File: config.mk
export PLATFORM = ihp-sg13g2
export DESIGN_NAME = text_write_sequencer
export DESIGN_NICKNAME = d
export VERILOG_FILES = /design/src/rtl/text_write_sequencer_pkg.sv /design/src/rtl/text_write_sequencer_cmd_fifo.sv /design/src/rtl/text_write_sequencer.sv
export SDC_FILE = /design/constraint.sdc
export NUM_CORES = 1
export LEC_CHECK = 0
export BUFFER_PORTS_ARGS = -buffer_cell sg13g2_buf_4
export CAP_MARGIN = 20
export CORE_UTILIZATION = 40
export CTS_BUF_LIST = sg13g2_buf_4 sg13g2_buf_8
export CTS_CLUSTER_DIAMETER = 100
export DETAILED_ROUTE_END_ITERATION = 10
export PLACE_DENSITY_LB_ADDON = 0.12
export SYNTH_ARGS = -nofsm -noshare
export SYNTH_HDL_FRONTEND = slang
export SYNTH_SLANG_ARGS = --single-unit
File: constraint.sdc
create_clock -name clk -period 1.8 [get_ports clk]
set_input_delay 0.27 -clock clk [delete_from_list [all_inputs] [get_ports clk]]
set_output_delay 0.27 -clock clk [all_outputs]
set_load 0.02 [all_outputs]
File: src/rtl/text_write_sequencer_pkg.sv
// text_write_sequencer_pkg: screen geometry, field widths, command opcodes and sequencer states
package text_write_sequencer_pkg;
    localparam int DEF_TEXT_COLS  = 100;
    localparam int DEF_TEXT_ROWS  = 60;
    localparam int DEF_COLS_W     = 7;
    localparam int DEF_ROWS_W     = 6;
    localparam int DEF_ATTR_W     = 20;
    localparam int DEF_FIFO_DEPTH = 8;
    localparam int CMDOP_W        = 2;
    typedef enum logic [CMDOP_W-1:0] {
        OP_WRITE_AT   = 2'd0,
        OP_WRITE_NEXT = 2'd1,
        OP_FILL       = 2'd2,
        OP_SET_CURSOR = 2'd3
    } cmd_op_t;
    typedef enum logic {IDLE, FILL} seq_state_t;
endpackage

File: src/rtl/text_write_sequencer_cmd_fifo.sv
// cmd_fifo: single-clock FIFO holding packed sequencer commands; full/empty derive from registered occupancy
module cmd_fifo #(
    parameter int WIDTH = 8,
    parameter int DEPTH = 8
) (
    input  logic             clk,
    input  logic             reset_button,
    input  logic             push,
    input  logic             pop,
    input  logic [WIDTH-1:0] din,
    output logic [WIDTH-1:0] dout,
    output logic             full,
    output logic             empty
);
    localparam int AW = $clog2(DEPTH);
    localparam int CW = AW + 1;
    logic [WIDTH-1:0] mem [DEPTH];
    logic [AW-1:0]    wr_ptr;
    logic [AW-1:0]    rd_ptr;
    logic [CW-1:0]    count;
    logic             do_push;
    logic             do_pop;
    assign do_push = push & ~full;
    assign do_pop  = pop & ~empty;
    assign full    = count == CW'(DEPTH);
    assign empty   = count == '0;
    assign dout    = mem[rd_ptr];
    always_ff @(posedge clk) begin
        if (do_push) mem[wr_ptr] <= din;
    end
    always_ff @(posedge clk or negedge reset_button) begin
        if (!reset_button) begin
            wr_ptr <= '0;
            rd_ptr <= '0;
            count  <= '0;
        end else begin
            if (do_push) wr_ptr <= wr_ptr + AW'(1);
            if (do_pop) rd_ptr <= rd_ptr + AW'(1);
            count <= count + CW'(do_push) - CW'(do_pop);
        end
    end
endmodule

File: src/rtl/text_write_sequencer.sv
// text_write_sequencer: queues character-write commands, tracks an auto-advancing text cursor
// and expands FILL into a row-major full-screen burst, issuing at most one memory write per clk.
module text_write_sequencer
    import text_write_sequencer_pkg::*;
#(
    parameter int TEXT_COLS  = DEF_TEXT_COLS,
    parameter int TEXT_ROWS  = DEF_TEXT_ROWS,
    parameter int COLS_W     = DEF_COLS_W,
    parameter int ROWS_W     = DEF_ROWS_W,
    parameter int ATTR_W     = DEF_ATTR_W,
    parameter int FIFO_DEPTH = DEF_FIFO_DEPTH
) (
    input  logic               clk,
    input  logic               reset_button,
    input  logic               cmd_valid,
    output logic               cmd_ready,
    input  logic [CMDOP_W-1:0] cmd_op,
    input  logic [COLS_W-1:0]  cmd_x,
    input  logic [ROWS_W-1:0]  cmd_y,
    input  logic [ATTR_W-1:0]  cmd_attr,
    output logic               write,
    output logic [COLS_W-1:0]  xtextwrite,
    output logic [ROWS_W-1:0]  ytextwrite,
    output logic [ATTR_W-1:0]  value,
    output logic               busy,
    output logic               range_error
);
    localparam int ENTRY_W = CMDOP_W + COLS_W + ROWS_W + ATTR_W;
    localparam logic [COLS_W-1:0] LAST_X = COLS_W'(TEXT_COLS - 1);
    localparam logic [ROWS_W-1:0] LAST_Y = ROWS_W'(TEXT_ROWS - 1);

    seq_state_t         state;
    logic [COLS_W-1:0]  cur_x;
    logic [ROWS_W-1:0]  cur_y;
    logic [ATTR_W-1:0]  fill_attr;
    logic               full;
    logic               empty;
    logic               pop;
    logic [ENTRY_W-1:0] head;
    logic [CMDOP_W-1:0] head_op;
    logic [COLS_W-1:0]  head_x;
    logic [ROWS_W-1:0]  head_y;
    logic [ATTR_W-1:0]  head_attr;
    logic               head_in_range;

    function automatic logic [ROWS_W+COLS_W-1:0] succ(input logic [COLS_W-1:0] x, input logic [ROWS_W-1:0] y);
        return (x != LAST_X) ? {y, x + COLS_W'(1)} :
               (y != LAST_Y) ? {y + ROWS_W'(1), {COLS_W{1'b0}}} : '0;
    endfunction

    cmd_fifo #(
        .WIDTH (ENTRY_W),
        .DEPTH (FIFO_DEPTH)
    ) u_cmd_fifo (
        .clk          (clk),
        .reset_button (reset_button),
        .push         (cmd_valid),
        .pop          (pop),
        .din          ({cmd_op, cmd_x, cmd_y, cmd_attr}),
        .dout         (head),
        .full         (full),
        .empty        (empty)
    );

    assign {head_op, head_x, head_y, head_attr} = head;
    assign head_in_range = (head_x <= LAST_X) && (head_y <= LAST_Y);
    assign pop       = (state == IDLE) & ~empty;
    assign cmd_ready = ~full;
    assign busy      = ~empty | (state == FILL) | write;

    // The cursor doubles as the fill scan position; its wrap after the last cell leaves it at (0,0).
    always_ff @(posedge clk or negedge reset_button) begin
        if (!reset_button) begin
            state       <= IDLE;
            cur_x       <= '0;
            cur_y       <= '0;
            fill_attr   <= '0;
            write       <= 1'b0;
            xtextwrite  <= '0;
            ytextwrite  <= '0;
            value       <= '0;
            range_error <= 1'b0;
        end else begin
            write <= 1'b0;
            if (state == FILL) begin
                write          <= 1'b1;
                xtextwrite     <= cur_x;
                ytextwrite     <= cur_y;
                value          <= fill_attr;
                {cur_y, cur_x} <= succ(cur_x, cur_y);
                if (cur_x == LAST_X && cur_y == LAST_Y) state <= IDLE;
            end else if (!empty) begin
                case (cmd_op_t'(head_op))
                    OP_WRITE_AT: begin
                        if (head_in_range) begin
                            write          <= 1'b1;
                            xtextwrite     <= head_x;
                            ytextwrite     <= head_y;
                            value          <= head_attr;
                            {cur_y, cur_x} <= succ(head_x, head_y);
                        end else begin
                            range_error <= 1'b1;
                        end
                    end
                    OP_WRITE_NEXT: begin
                        write          <= 1'b1;
                        xtextwrite     <= cur_x;
                        ytextwrite     <= cur_y;
                        value          <= head_attr;
                        {cur_y, cur_x} <= succ(cur_x, cur_y);
                    end
                    OP_FILL: begin
                        state     <= FILL;
                        fill_attr <= head_attr;
                        cur_x     <= '0;
                        cur_y     <= '0;
                    end
                    default: begin
                        if (head_in_range) begin
                            cur_x <= head_x;
                            cur_y <= head_y;
                        end else begin
                            range_error <= 1'b1;
                        end
                    end
                endcase
            end
        end
    end
endmodule

# Word-level counts from Yosys, hierarchy flattened
# Memories as Yosys holds them, arrays and structs flattened.
# Index checks and enable logic that the tools add are counted.
[word_totals]
ram_bits = 280
latch_bits = 0
output_inout_bits = 37
n_memories = 1
elab_cells = 89
romBits = 0
ff_bits = 79
[mem_list]
columns = ["memory", "depth", "word_bits", "read_ports", "rd_ports_with_merged_regs", "write_ports", "line_no", "source"]
rows = [
  ["u_cmd_fifo.mem", 8, 35, 1, 0, 1, "text_write_sequencer_cmd_fifo.sv:17", "logic [WIDTH-1:0] mem [DEPTH];"],
]
[op_classes]
shift = 0
bitwise = 10
addsub = 8
reduce_logical = 11
multipliers = 0
n_mux = 34
n_div = 0
eq_ne = 11
n_lt_le_gt_ge = 2
[ops]
columns = ["operator", "count"]
rows = [
  ["$mux 20", 3],
  ["$mux 13", 4],
  ["$mux 7", 6],
  ["$pmux 20 s2", 1],
  ["$mux 6", 6],
  ["$pmux 7 s3", 1],
  ["$pmux 6 s3", 1],
  ["$add 7x1->7 const B", 2],
  ["$ne 7x7->1 const B", 2],
  ["$pmux 7 s2", 1],
  ["$add 6x1->6 const B", 2],
  ["$ne 6x6->1 const B", 2],
  ["$pmux 6 s2", 1],
  ["$mux 1", 9],
  ["$reduce_and 3->1", 3],
  ["$eq 7x7->1 const B", 1],
  ["$le 7x7->1 const B", 1],
  ["$add 3x1->3 const B", 2],
  ["$eq 6x6->1 const B", 1],
  ["$le 6x6->1 const B", 1],
  ["$not 1->1", 5],
  ["$add 4x1->4", 1],
  ["$eq 4x4->1 const B", 1],
  ["$logic_not 4->1", 1],
  ["other kinds (14)", 18],
]

# Logic depth before layout (Yosys ltp)
# Gate-level depths: netlist of the first run.
# An unclocked memory read counts as a cell.
[depth]
word_depth = 8
depth_mapped = 13
ltp_nobuf = 7

# By module
# From an unflattened synthesis of the first run, not the netlist that was laid out.
[hier_totals]
cells_unflattened = 1212
hier_area_um2 = 32058.5
[by_module_without_submodules]
columns = ["mod", "cells_per_inst", "n_inst", "area_per_inst_um2"]
rows = [
  ["cmd_fifo", 824, 1, 24594.2],
  ["text_write_sequencer", 388, 1, 7464.3],
]

# Worst setup path before layout of the first run
# Ideal clock, no wire load.
[synth_timing]
path_type = "register to register"
start = "register u_cmd_fifo.rd_ptr[0]"
end = "register value[10]"
path_stages_with_launch = 10
slack_ps = 178
t_arrival_ps = 1500
synth_period_minus_slack_ps = 1622
path_buffers = 5
cell_sequence = "dfrbpq_1 > buf_16 > buf_16 > buf_4 > buf_4 > buf_2 > mux4_1 > mux2_1 > mux2_1 > mux2_1"
[synth_via]
elab_chain_len = 5
[synth_rtl]
columns = ["item", "line_no", "source"]
rows = [
  ["from (decl)", "text_write_sequencer_cmd_fifo.sv:19", "logic [AW-1:0] rd_ptr;"],
  ["from (signal assigned)", "text_write_sequencer_cmd_fifo.sv:38", "if (do_pop) rd_ptr <= rd_ptr + AW'(1);"],
  ["$mem_v2 8x35 *", "n/a", ""],
  ["$le 7x7->1, or another cell as far along", "text_write_sequencer.sv:66", "assign head_in_range = (head_x <= LAST_X) && (head_y <= LAST_Y);"],
  ["$logic_and 1x1->1 or $pmux 20 s2 (tied branches)", "text_write_sequencer.sv:66, text_write_sequencer.sv:93", ""],
  ["$ne 3x3->1 (no line) or $mux 20 (tied branches)", "n/a", ""],
  ["$reduce_and 3->1 (no line) or $mux 20 (tied branches)", "n/a", ""],
  ["to (signal assigned)", "text_write_sequencer.sv:89", "value <= fill_attr;"],
  ["to (signal assigned)", "text_write_sequencer.sv:99", "value <= head_attr;"],
  ["to (signal assigned)", "text_write_sequencer.sv:109", "value <= head_attr;"],
  ["to (decl)", "text_write_sequencer.sv:24", "output logic [ATTR_W-1:0] value,"],
]
# Every way passes the cells marked *; elsewhere a longest branch is shown, timed or not. The select of a mux whose other input is x is not followed.
# A chain may end at the register's enable or synchronous reset.

# Final worst setup path of the first run
[layout_timing]
start = "register u_cmd_fifo.rd_ptr[2]"
end = "register cur_y[0]"
[layout_via]
elab_chain_len = 8
[layout_rtl]
columns = ["item", "line_no", "source"]
rows = [
  ["$mem_v2 8x35 *", "n/a", ""],
  ["$add 6x1->6 or $ne 6x6->1 (tied branches)", "text_write_sequencer.sv:48", "(y != LAST_Y) ? {y + ROWS_W'(1), {COLS_W{1'b0}}} : '0;"],
  ["$mux 13", "text_write_sequencer.sv:48", ""],
  ["$mux 13", "text_write_sequencer.sv:47", "return (x != LAST_X) ? {y, x + COLS_W'(1)} :"],
  ["$mux 6", "text_write_sequencer.sv:95", "if (head_in_range) begin"],
  ["$pmux 6 s3", "text_write_sequencer.sv:93", "case (cmd_op_t'(head_op))"],
  ["$mux 6", "text_write_sequencer.sv:92", "end else if (!empty) begin"],
  ["$mux 6", "text_write_sequencer.sv:85", "if (state == FILL) begin"],
  ["to (signal assigned)", "text_write_sequencer.sv:90", "{cur_y, cur_x} <= succ(cur_x, cur_y);"],
  ["to (signal assigned)", "text_write_sequencer.sv:100", "{cur_y, cur_x} <= succ(head_x, head_y);"],
  ["to (signal assigned)", "text_write_sequencer.sv:110", "{cur_y, cur_x} <= succ(cur_x, cur_y);"],
  ["to (decl)", "text_write_sequencer.sv:34", "logic [ROWS_W-1:0] cur_y;"],
]
# Marked as above.

==> results of run 1 <==
## stage by stage
step           setup slack [ns]  instance area [um^2]  util (%)
2_1_floorplan             0.178                 34400         -
3_3_place_gp            -0.0740                 35600      44.9
3_5_place_dp            -0.0999                 35600      44.9
4_1_cts                 0.00495                 37000      46.6
5_1_grt                 -0.0330                 37200      46.9
6_report                 0.0853                 37200      46.9
## placed cells by master (no fill, tap or decap), drive strengths merged
| cell type | count |
|---|---|
| tiehi | 280 |
| or2 | 5 |
| dfrbpq | 359 |
| inv | 16 |
| or3 | 4 |
| nand2b | 11 |
| and2 | 17 |
| nor2 | 32 |
| mux2 | 399 |
| nor2b | 6 |
| and3 | 8 |
| a22oi | 13 |
| o21ai | 35 |
| a21o | 12 |
| a21oi | 12 |
| and4 | 4 |
| nor4 | 9 |
| nand2 | 37 |
| a221oi | 9 |
| xnor2 | 9 |
| nor3 | 14 |
| nand3b | 5 |
| nand4 | 8 |
| mux4 | 72 |
| nand3 | 21 |
| xor2 | 3 |
| buf | 336 |
## worst reg2reg max path, stage by stage, from the launching register on
cell and delay, ns:
sg13g2_dfrbpq_2 0.22, sg13g2_buf_8 0.10, sg13g2_buf_1 0.09, sg13g2_mux4_1 0.14
sg13g2_mux2_2 0.16, sg13g2_buf_1 0.14, sg13g2_nor3_2 0.13, sg13g2_buf_2 0.11
sg13g2_nand3_1 0.12, sg13g2_xnor2_1 0.13, sg13g2_a221oi_1 0.17, sg13g2_o21ai_1 0.07
## repair_timing
action	4_1_cts	5_1_grt
gates resized for setup	4	24
pin swaps	0	7
setup buffers	1	5
setup endpoints to repair	33	66
## layout make-up
type	count	share of cell area (%)
flip-flops and latches	359	47.3
multi-input cells	745	34.2
repair buffers	279	9.22
tie cells	280	5.46
clock buffers	57	3.61
inverters	15	0.220
clock inverters	1	0.0146
## worst max path at each step
stage	start	end	slack, ns	cells after the start
finish	u_cmd_fifo.rd_ptr[2]$_DFFE_PN0P_	cur_y[0]$_DFFE_PN0P_	0.09	11
global route	u_cmd_fifo.rd_ptr[2]$_DFFE_PN0P_	value[9]$_DFFE_PN0P_	-0.03	11
CTS	u_cmd_fifo.rd_ptr[2]$_DFFE_PN0P_	value[8]$_DFFE_PN0P_	0.005	10
detailed placement	u_cmd_fifo.count[2]$_DFF_PN0_	u_cmd_fifo.mem[4][10]$_DFFE_PP_	-0.1	10
global placement	u_cmd_fifo.rd_ptr[1]$_DFFE_PN0P_	value[6]$_DFFE_PN0P_	-0.07	8
floorplan	u_cmd_fifo.rd_ptr[0]$_DFFE_PN0P_	value[10]$_DFFE_PN0P_	0.18	9
## power by group through the flow
stage	clock (mW)	combinational, mW	sequential (mW)
final	4.35	12.4	17.6
after CTS	4.43	12.4	17.6
after global placement	0	12.3	17.7
after floorplan	0	9.45	17.3
after global routing	4.73	13.5	17.9
after detailed placement	0	12.3	17.7
## routing by layer
| layer | GRT usage, % | up-vias | wire length (um) |
|---|---|---|---|
| Metal1 | - | 5607 | - |
| Metal2 | 16.1 | 4853 | 28000 |
| Metal3 | 13.4 | 65 | 28600 |
| Metal4 | 0.0125 | 2 | 228 |
| Metal5 | 0 | - | 2 |
## state kept, by name, indices dropped and copies added, names as in the netlist
| name | count |
|---|---|
| range_error | 1 |
| ytextwrite | 6 |
| u_cmd_fifo.rd_ptr | 3 |
| u_cmd_fifo.wr_ptr | 3 |
| cur_x | 7 |
| u_cmd_fifo.mem | 280 |
| state | 1 |
| u_cmd_fifo.count | 4 |
| value | 20 |
| fill_attr | 20 |
| xtextwrite | 7 |
| write | 1 |
| cur_y | 6 |
## logic make-up (layout without fill, tap and decap cells)
| family | count (synthesis) | count (layout) | synth area share [%] |
|---|---|---|---|
| simple gates | 181 | 181 | 5.14 |
| mux | 471 | 471 | 30.9 |
| compound gates | 81 | 81 | 2.63 |
| flops | 359 | 359 | 54.4 |
| xor+xnor | 12 | 12 | 0.539 |
| buf+inv | 169 | 352 | 6.43 |
| other cells | 1 | 280 | 0.0224 |
==> summary.txt, run 1 <==
======================================================================================
Outcome                                                                   finished clean
Library cell contributing the largest single delay on the critical path   sg13g2_dfrbpq_2
Power Internal                                                                 25.8 mW
Ys flop type                                                              sg13g2_dfrbpq_1
Final worst hold slack                                                        0.171 ns
Flip-flop and latch count after synthesis                                          359
Cells after DPL                                                                   1672
Remaining Overflow, GRT                                                              0
Accumulated negative setup slack                                                  0 ns
Total routing usage reported by global routing                                   7.35%
Clock insertion delay at the later pin of the skew report                      0.31 ns
Total area of multi-input combinational cells                               12700 um^2
Total number of vias                                                             10500
Combinational power share                                                        36.1%
Crit path cell chain                                                      buf_8, buf_1, mux4_1, mux2_2, buf_1, nor3_2, buf_2, nand3_1, xnor2_1, a221oi_1, o21ai_1
Core area                                                                   79400 um^2
Via/cell ratio                                                                    6.06
Power density over the cells                                               923 nW/um^2
Synth Warn #                                                                         1
Top delay family on crit path                                             buffers and inverters
Max_cap viols                                                                        0
Antenna violations before repair                                                     0
Initial standard-cell utilization of the core                                    40.8%
Fin. Hold Viols                                                                      0
Leakage power summed over all cells                                            2880 nW
Number of buffers added on ports                                                    74
Share of synthesized area occupied by flip-flops and latches                     54.4%
Number of levels the H-tree was split into                                           3
Clock network fraction of total power                                            12.7%
Tap cell count                                                                       0
Largest fanout on the critical path                                                  8
Dominant cell type by area after synthesis                                sg13g2_dfrbpq_1
Via count of the first global-routing pass                                       11900
Detailed router's first-iteration violation count                                  373
Post-synthesis area per instance                                             25.4 um^2
Antenna diode count                                                                  0
Total chip power                                                               34.3 mW
Sinks on the clock net                                                             359
CTS tree                                                                         built
Yosys top cell area share                                                        54.4%
Number of failing setup endpoints in the final timing report                         0
Mean routed wirelength per cell                                                32.7 um
Max Root-Sink Buffers                                                                3
Antenna-violating nets left                                                          0
Worst setup slack for register-to-register paths                               0.09 ns
Arrival time at the worst endpoint                                             1.91 ns
Min Clock Period, post-route                                                   1.71 ns
Footprint of the flip-flops and latches                                     17600 um^2
Filler-free cell count of the finished design                                     1736
Top-count cell post-synth                                                 sg13g2_mux2_1
Total detailed-routing wirelength                                             56800 um
Remaining design rule violation count                                                0
I/O pin cnt                                                                         75
Max frequency                                                                  583 MHz
Register-to-Register Path Depth                                                     11
Placed wire-length estimate after detailed placement                          42400 um
Max-Slew Margin vs Limit                                                         85.5%
Worst ir drop on vdd                                                          19200 uV
Count of distinct cell types in the synthesized netlist                             34
R2R Path End                                                              cur_y[0]$_DFFE_PN0P_
Startpoint type of the worst setup path                                       register
Pins over their fanout limit                                                         0
Pin slew with the least headroom to its limit                                 0.363 ns
Routability congestion estimate                                                  0.458
Gate count after technology mapping                                               1274
Number of buffers added by the clock tree synthesis step                            54
Cell at the root of the clock tree                                        sg13g2_buf_8
Part of the power in registers                                                   51.2%
Fraction of power spent switching nets                                           24.9%
Maximum number of pins on one net before global-route repair                         9
Detailed-router iteration count before antenna repair                                4
Clock transition at the registers of the reported paths                        0.04 ns
Max incr delay on CP                                                           0.22 ns
Cell with the most instances on the worst path                            sg13g2_buf_1
Top cells by instance count after synthesis                               sg13g2_mux2_1 (399), sg13g2_dfrbpq_1 (359), sg13g2_mux4_1 (72), sg13g2_buf_1 (65), sg13g2_nand2_1 (37)
Number of rows created at floorplan                                                 74
FILL cells                                                                        4446
Net switching power figure                                                     8.53 mW
Die Footprint                                                              102000 um^2
Final number of max-transition violations                                            0
Nature of the critical path endpoint                                          register
Share of post-route cells with drive strength above 1                            14.1%
Unrepaired setup endpoints after global routing                                   true
Netlist Area Pre-Place                                                      32300 um^2
Wire length of the first global-routing pass                                  86900 um
Final critical-path share of the clock period                                    95.3%
Ranking of synthesized cells by area                                      sg13g2_dfrbpq_1 (54%), sg13g2_mux2_1 (22%), sg13g2_mux4_1 (8.5%)
Area growth from synthesis to layout                                             15.0%
Worst path buffer plus inverter count                                                4
Post-layout nets                                                                  1772
DIE WIDTH                                                                       319 um
Hold Crit Class                                                           primary input to async pin
Origin of the critical flop-to-flop path                                  u_cmd_fifo.rd_ptr[2]$_DFFE_PN0P_
Class of the most critical setup path                                     register to register
Number of buffers inserted by hold repair at cts                                     0
Final setup skew                                                             0.0116 ns
Critical path required time                                                    2.00 ns
Die Y                                                                           319 um
======================================================================================
Note: power is estimated with default switching activity, not from simulation.
==> inputs of run 2 (changes only) <==
Settings changed: MAX_ROUTING_LAYER set to Metal4, PLACE_DENSITY set to 0.62, PLACE_DENSITY_LB_ADDON 0.12 to unset.
==> summary.txt, run 2 (synthesis gave the netlist of run 1 again) <==
======================================================================================
Library cell contributing the largest single delay on the critical path   sg13g2_mux4_1
Number of failing setup endpoints in the final timing report                         0   unchanged
Cell at the root of the clock tree                                        sg13g2_buf_8
Fin. Hold Viols                                                                      0   unchanged
Class of the most critical setup path                                     register to register
Hold Crit Class                                                           primary input to register
Via count of the first global-routing pass                                       11600   -2.3%
Logic depth of the worst path, buffers included                                     10   -1
Max frequency                                                                  575 MHz   -1.4%
Detailed router's first-iteration violation count                                  454   +22%
Number of buffers added by the clock tree synthesis step                            54   unchanged
Register bank with the most flops                                         u_cmd_fifo.mem
Clock transition at the registers of the reported paths                        0.03 ns   about the same
Pins over their fanout limit                                                         0   unchanged
Remaining design rule violation count                                                0   unchanged
Footprint of the flip-flops and latches                                     17600 um^2   unchanged
Antenna diode count                                                                  0   unchanged
Via/cell ratio                                                                    6.10   +0.62%
Filler-free cell count of the finished design                                     1713   -1.3%
Pin slew with the least headroom to its limit                                 0.377 ns   +0.0138 ns
Origin of the critical flop-to-flop path                                  u_cmd_fifo.rd_ptr[1]$_DFFE_PN0P_
Placed wire-length estimate after detailed placement                          41400 um   -2.4%
Routability congestion estimate                                                  0.560   +22%
Outcome                                                                   finished clean
Number of rows created at floorplan                                                 74   unchanged
CTS tree                                                                         built
Remaining Overflow, GRT                                                              0   unchanged
Clock insertion delay at the later pin of the skew report                      0.32 ns   about the same
Top delay family on crit path                                             multiplexers
Leakage power summed over all cells                                            2910 nW   +1.1%
Registers with the most flip-flops                                        u_cmd_fifo.mem: 280 flops, fill_attr: 20 flops, value: 20 flops
Fraction of power spent switching nets                                           24.5%   -0.34 points
Initial standard-cell utilization of the core                                    40.8%   unchanged
Total chip power                                                               34.0 mW   -0.97%
Number of buffers added on ports                                                    74   unchanged
Power density over the cells                                               921 nW/um^2   -0.14%
Nature of the critical path endpoint                                          register
Antenna-violating nets left                                                          0   unchanged
Startpoint type of the worst setup path                                       register
Destination of the critical timing path                                   cur_x[5]$_DFFE_PN0P_
Worst ir drop on vdd                                                          15600 uV   -19%
Sinks on the clock net                                                             359   unchanged
R2R Path End                                                              cur_x[5]$_DFFE_PN0P_
Worst setup slack for register-to-register paths                               0.06 ns   -0.02 ns
Min Clock Period, post-route                                                   1.74 ns   +0.0240 ns
Die Y                                                                           319 um   unchanged
Total area of multi-input combinational cells                               12700 um^2   about the same
Worst path buffer plus inverter count                                                3   -1
Max-Slew Margin vs Limit                                                         85.0%   -0.55 points
Die Footprint                                                              102000 um^2   unchanged
Wire length of the first global-routing pass                                  85200 um   -2.0%
Most common cell after layout, fill and taps aside                        sg13g2_mux2_1
Cells after DPL                                                                   1639   -2.0%
Largest fanout on the critical path                                                  6   -2
Total number of vias                                                             10500   -0.71%
Share of post-route cells with drive strength above 1                            14.2%   +0.19 points
Max Root-Sink Buffers                                                                3   unchanged
Number of levels the H-tree was split into                                           3   unchanged
Area growth from synthesis to layout                                             14.0%
Max incr delay on CP                                                           0.23 ns   about the same
Unrepaired setup endpoints after global routing                                   true
Mean routed wirelength per cell                                                32.4 um   -0.92%
Final setup skew                                                             0.0140 ns   +0.00242 ns
Final number of max-transition violations                                            0   unchanged
Total detailed-routing wirelength                                             55600 um   -2.2%
Arrival time at the worst endpoint                                             1.94 ns   +0.03 ns
Critical path required time                                                    2.00 ns   about the same
Net switching power figure                                                     8.33 mW   -2.3%
Power Internal                                                                 25.6 mW   -0.52%
Crit path cell chain                                                      buf_8, mux4_1, mux2_2, or3_1, a221oi_1, buf_2, nor2_2, buf_8, a21o_1, a21o_1
Final critical-path share of the clock period                                    96.6%   +1.3 points
Maximum number of pins on one net before global-route repair                         9   unchanged
Number of flip-flops in the largest register                                       280   unchanged
Antenna violations before repair                                                     0   unchanged
Total routing usage reported by global routing                                   9.86%   +2.5 points
Clock network fraction of total power                                            12.7%   about the same
Max_cap viols                                                                        0   unchanged
Part of the power in registers                                                   51.8%   +0.6 points
FILL cells                                                                        4377   -1.6%
Detailed-router iteration count before antenna repair                                4   unchanged
Accumulated negative setup slack                                                  0 ns   unchanged
Tap cell count                                                                       0   unchanged
First element of the critical path                                        u_cmd_fifo.rd_ptr[1]$_DFFE_PN0P_
Post-layout nets                                                                  1749   -1.3%
Commonest cells after routing, fill and taps aside                        sg13g2_mux2_1 (395), sg13g2_dfrbpq_1 (356), sg13g2_tiehi (280), sg13g2_buf_4 (91), sg13g2_buf_1 (86)
Core area                                                                   79400 um^2   unchanged
DIE WIDTH                                                                       319 um   unchanged
Combinational power share                                                        35.5%   -0.6 points
I/O pin cnt                                                                         75   unchanged
Register-to-Register Path Depth                                                     10   -1
======================================================================================
## run 2: cell types whose count changed in the layout (fill, tap and decap cells not counted), moves of 2 or more
cell	change
sg13g2_buf_1	-20
sg13g2_buf_2	+8
sg13g2_buf_8	-6
sg13g2_buf_4	-4
sg13g2_mux2_1	-2
sg13g2_mux2_2	+2
## run 2: power groups by stage
stage | Combinational (mW) | Clock [mW] | Sequential (mW)
after floorplan | 9.45 | 0 | 17.3
after global placement | 11.7 | 0 | 17.7
after detailed placement | 11.8 | 0 | 17.8
after CTS | 11.9 | 4.37 | 17.7
after global routing | 13.1 | 4.66 | 17.9
final | 12.1 | 4.30 | 17.6
## run 2: per-stage QoR
stage	hold WS [ns]	setup WS [ns]	cell area [um^2]	utilization [%]
final	0.171	0.0614	36900	46.5
after global routing	0.112	-0.0575	36900	46.5
after CTS	0.132	0.0185	36600	46.1
after detailed placement	0.293	-0.167	35200	44.3
after global placement	0.295	-0.0790	35200	44.3
after floorplan	0.278	0.178	34400	-
## run 2: worst min-delay path by stage
stage | depth (start not counted) | startpoint | slack (ns) | to
after floorplan | 1 | u_cmd_fifo.wr_ptr[0]$_DFFE_PN0P_ | 0.28 | u_cmd_fifo.wr_ptr[0]$_DFFE_PN0P_
after global placement | 1 | u_cmd_fifo.wr_ptr[0]$_DFFE_PN0P_ | 0.30 | u_cmd_fifo.wr_ptr[0]$_DFFE_PN0P_
after detailed placement | 1 | u_cmd_fifo.wr_ptr[0]$_DFFE_PN0P_ | 0.29 | u_cmd_fifo.wr_ptr[0]$_DFFE_PN0P_
after CTS | 2 | cmd_y[0] | 0.13 | u_cmd_fifo.mem[5][20]$_DFFE_PP_
after global routing | 2 | cmd_y[0] | 0.11 | u_cmd_fifo.mem[5][20]$_DFFE_PP_
final | 2 | cmd_y[0] | 0.17 | u_cmd_fifo.mem[3][20]$_DFFE_PP_
## run 2: layout make-up
cell class / count / share of cell area (%)
Clock inverter: 1 / 0.0148
Multi-Input combinational cell: 745 / 34.5
Tie cell: 280 / 5.51
Clock buffer: 57 / 3.65
Timing Repair Buffer: 256 / 8.44
Inverter: 15 / 0.221
Sequential cell: 359 / 47.7
## run 2: timing repair
action / in CTS / in global routing
pin swaps: 2 / 15
hold buffers: 0 / 0
resized for setup: 3 / 30
setup buffers: 3 / 13
setup endpoints to repair: 66 / 75
hold endpoints to repair: 0 / 0
## run 2: routing by layer
metal   GRT usage (%)  up-vias  wire length, um
Metal5              -        -                0
Metal4              0        0              476
Metal3           12.5       98            27000
Metal2           16.4     4797            28100
Metal1              -     5557                -
==> inputs of run 3 (changes only) <==
Settings changed: CORE_MARGIN set to 20, REMOVE_ABC_BUFFERS set to 1.
==> summary.txt, run 3 (synthesis gave the netlist of run 1 again) <==
======================================================================================
Routability congestion estimate                                                  0.606   +8.3%
Max_cap viols                                                                        0   unchanged
Total routing usage reported by global routing                                   9.74%   -0.12 points
Cell with the most instances on the worst path                            sg13g2_o21ai_1
Crit path cell chain                                                      buf_16, buf_8, mux4_1, mux2_2, buf_4, or2_1, buf_1, buf_2, o21ai_1, a22oi_1, o21ai_1
Busiest grt layer                                                               Metal2
Final setup skew                                                             0.0142 ns   +0.000203 ns
Footprint of the flip-flops and latches                                     17600 um^2   unchanged
Mean routed wirelength per cell                                                33.1 um   +2.0%
Pin slew with the least headroom to its limit                                 0.369 ns   -0.00744 ns
Global-route Metal4 utilization                                                     0%   unchanged
Clock network fraction of total power                                            12.7%   about the same
Placed wire-length estimate after detailed placement                          42300 um   +2.1%
Max-Slew Margin vs Limit                                                         85.3%   +0.30 points
Die Y                                                                           324 um   +1.6%
Number of levels the H-tree was split into                                           3   unchanged
Critical path required time                                                    1.98 ns   -0.02 ns
Number of buffers inserted by hold repair at cts                                     0   unchanged
Global routing usage on Metal3                                                   12.3%   -0.20 points
Unrepaired setup endpoints after global routing                                   true
Share of post-route cells with drive strength above 1                            14.2%   -0.066 points
Sinks on the clock net                                                             359   unchanged
Pins over their fanout limit                                                         0   unchanged
Library cell contributing the largest single delay on the critical path   sg13g2_mux4_1
Fraction of power spent switching nets                                           24.5%   about the same
Via/cell ratio                                                                    6.13   +0.39%
Part of the power in registers                                                   51.7%   about the same
Total chip power                                                               34.1 mW   +0.38%
Class of the most critical setup path                                     register to register
Number of failing setup endpoints in the final timing report                         0   unchanged
Outcome                                                                   finished clean
Clock transition at the registers of the reported paths                        0.03 ns   about the same
Remaining Overflow, GRT                                                              0   unchanged
Number of rows created at floorplan                                                 74   unchanged
Cells after DPL                                                                   1649   +0.61%
Filler-free cell count of the finished design                                     1721   +0.47%
Combinational power share                                                        35.6%   about the same
Power Internal                                                                 25.7 mW   +0.36%
Total number of vias                                                             10500   +0.86%
Cell at the root of the clock tree                                        sg13g2_buf_8
Detailed-router iteration count before antenna repair                                4   unchanged
Net switching power figure                                                     8.37 mW   +0.46%
CTS tree                                                                         built
Register bank with the most flops                                         u_cmd_fifo.mem
Remaining design rule violation count                                                0   unchanged
Registers with the most flip-flops                                        u_cmd_fifo.mem: 280 flops, fill_attr: 20 flops, value: 20 flops
Most common cell after layout, fill and taps aside                        sg13g2_mux2_1
Via count of the first global-routing pass                                       11700   +0.94%
Power density over the cells                                               923 nW/um^2   +0.20%
Final critical-path share of the clock period                                    96.3%   -0.26 points
Min Clock Period, post-route                                                   1.73 ns   -0.00475 ns
Number of flip-flops in the largest register                                       280   unchanged
I/O pin cnt                                                                         75   unchanged
Largest fanout on the critical path                                                  8   +2
Arrival time at the worst endpoint                                             1.91 ns   -0.03 ns
Hold Crit Class                                                           primary input to async pin
Antenna diode count                                                                  0   unchanged
Tap cell count                                                                       0   unchanged
Core area                                                                   79500 um^2   +0.17%
Wire length of the first global-routing pass                                  86700 um   +1.7%
Final number of max-transition violations                                            0   unchanged
Commonest cells after routing, fill and taps aside                        sg13g2_mux2_1 (395), sg13g2_dfrbpq_1 (356), sg13g2_tiehi (280), sg13g2_buf_4 (103), sg13g2_buf_1 (94)
Antenna-violating nets left                                                          0   unchanged
FILL cells                                                                        4399   +0.50%
Number of buffers added on ports                                                    74   unchanged
Startpoint type of the worst setup path                                       register
Top delay family on crit path                                             buffers and inverters
Fin. Hold Viols                                                                      0   unchanged
Nature of the critical path endpoint                                          register
Accumulated negative setup slack                                                  0 ns   unchanged
Antenna violations before repair                                                     0   unchanged
Number of buffers added by the clock tree synthesis step                            54   unchanged
Total detailed-routing wirelength                                             57000 um   +2.5%
Max Root-Sink Buffers                                                                3   unchanged
Maximum number of pins on one net before global-route repair                         9   unchanged
Total area of multi-input combinational cells                               12700 um^2   -0.14%
Post-layout nets                                                                  1757   +0.46%
Initial standard-cell utilization of the core                                    40.7%   -0.069 points
Max frequency                                                                  577 MHz   +0.27%
Clock insertion delay at the later pin of the skew report                      0.32 ns   about the same
Worst ir drop on vdd                                                          10200 uV   -34%
Global-route Metal2 utilization                                                  16.3%   -0.15 points
Detailed router's first-iteration violation count                                  348   -23%
Die Footprint                                                              105000 um^2   +3.2%
Leakage power summed over all cells                                            2910 nW   about the same
Area growth from synthesis to layout                                             14.2%
Max incr delay on CP                                                           0.22 ns   about the same
Worst path buffer plus inverter count                                                5   +2
DIE WIDTH                                                                       324 um   +1.6%
======================================================================================
==> run 3: layout make-up <==
class | count | share of cell area, %
tie cells | 280 | 5.50
repair buffers | 264 | 8.66
clock inverters | 1 | 0.0147
clock buffers | 57 | 3.64
flip-flops and latches | 359 | 47.6
inverters | 15 | 0.221
multi-input cells | 745 | 34.4
==> run 3: power by group through the flow <==
stage | Clock, mW | Sequential [mW] | Combinational, mW
final | 4.34 | 17.6 | 12.1
after global routing | 4.67 | 18.0 | 13.1
after CTS | 4.39 | 17.7 | 11.9
after detailed placement | 0 | 17.8 | 11.8
after global placement | 0 | 17.7 | 11.6
after floorplan | 0 | 17.9 | 8.68
==> run 3: final timing paths <==
path                                                        from                          endpoint  slack, ns  depth (start not counted)
worst min register to register  u_cmd_fifo.wr_ptr[0]$_DFFE_PN0P_  u_cmd_fifo.wr_ptr[0]$_DFFE_PN0P_       0.30                          1
worst max-delay path            u_cmd_fifo.rd_ptr[1]$_DFFE_PN0P_              cur_x[3]$_DFFE_PN0P_       0.07                         11
worst min-delay path                                reset_button         xtextwrite[2]$_DFFE_PN0P_       0.17                          1
worst max register to register  u_cmd_fifo.rd_ptr[1]$_DFFE_PN0P_              cur_x[3]$_DFFE_PN0P_       0.07                         11
min in group clk                                        cmd_y[1]   u_cmd_fifo.mem[2][21]$_DFFE_PP_       0.18                          2
max in group asynchronous                           reset_button         fill_attr[14]$_DFFE_PN0P_       1.11                          3
==> run 3: what timing repair did <==
item,4_1_cts,5_1_grt
setup buffers,0,14
endpoints found under the setup margin,10,155
cloned,0,0
gates resized for setup,1,42
pin swaps,0,16
==> run 3: metal layers <==
layer / up-vias / wire length (um)
Metal2: 4861 / 29100
Metal4: 0 / 498
Metal1: 5579 / -
Metal3: 102 / 27400
Metal5: - / 0
==> run 3: stage by stage <==
stage | utilization (%) | instance area, um^2 | setup WS, ns | hold WS, ns
after CTS | 46.1 | 36600 | 0.00295 | 0.138
final | 46.5 | 37000 | 0.0661 | 0.170
after global routing | 46.5 | 37000 | -0.0185 | 0.127
after global placement | 44.4 | 35300 | 0.00440 | 0.293
after floorplan | - | 32400 | -2.18 | 0.278
after detailed placement | 44.4 | 35300 | -0.00739 | 0.294
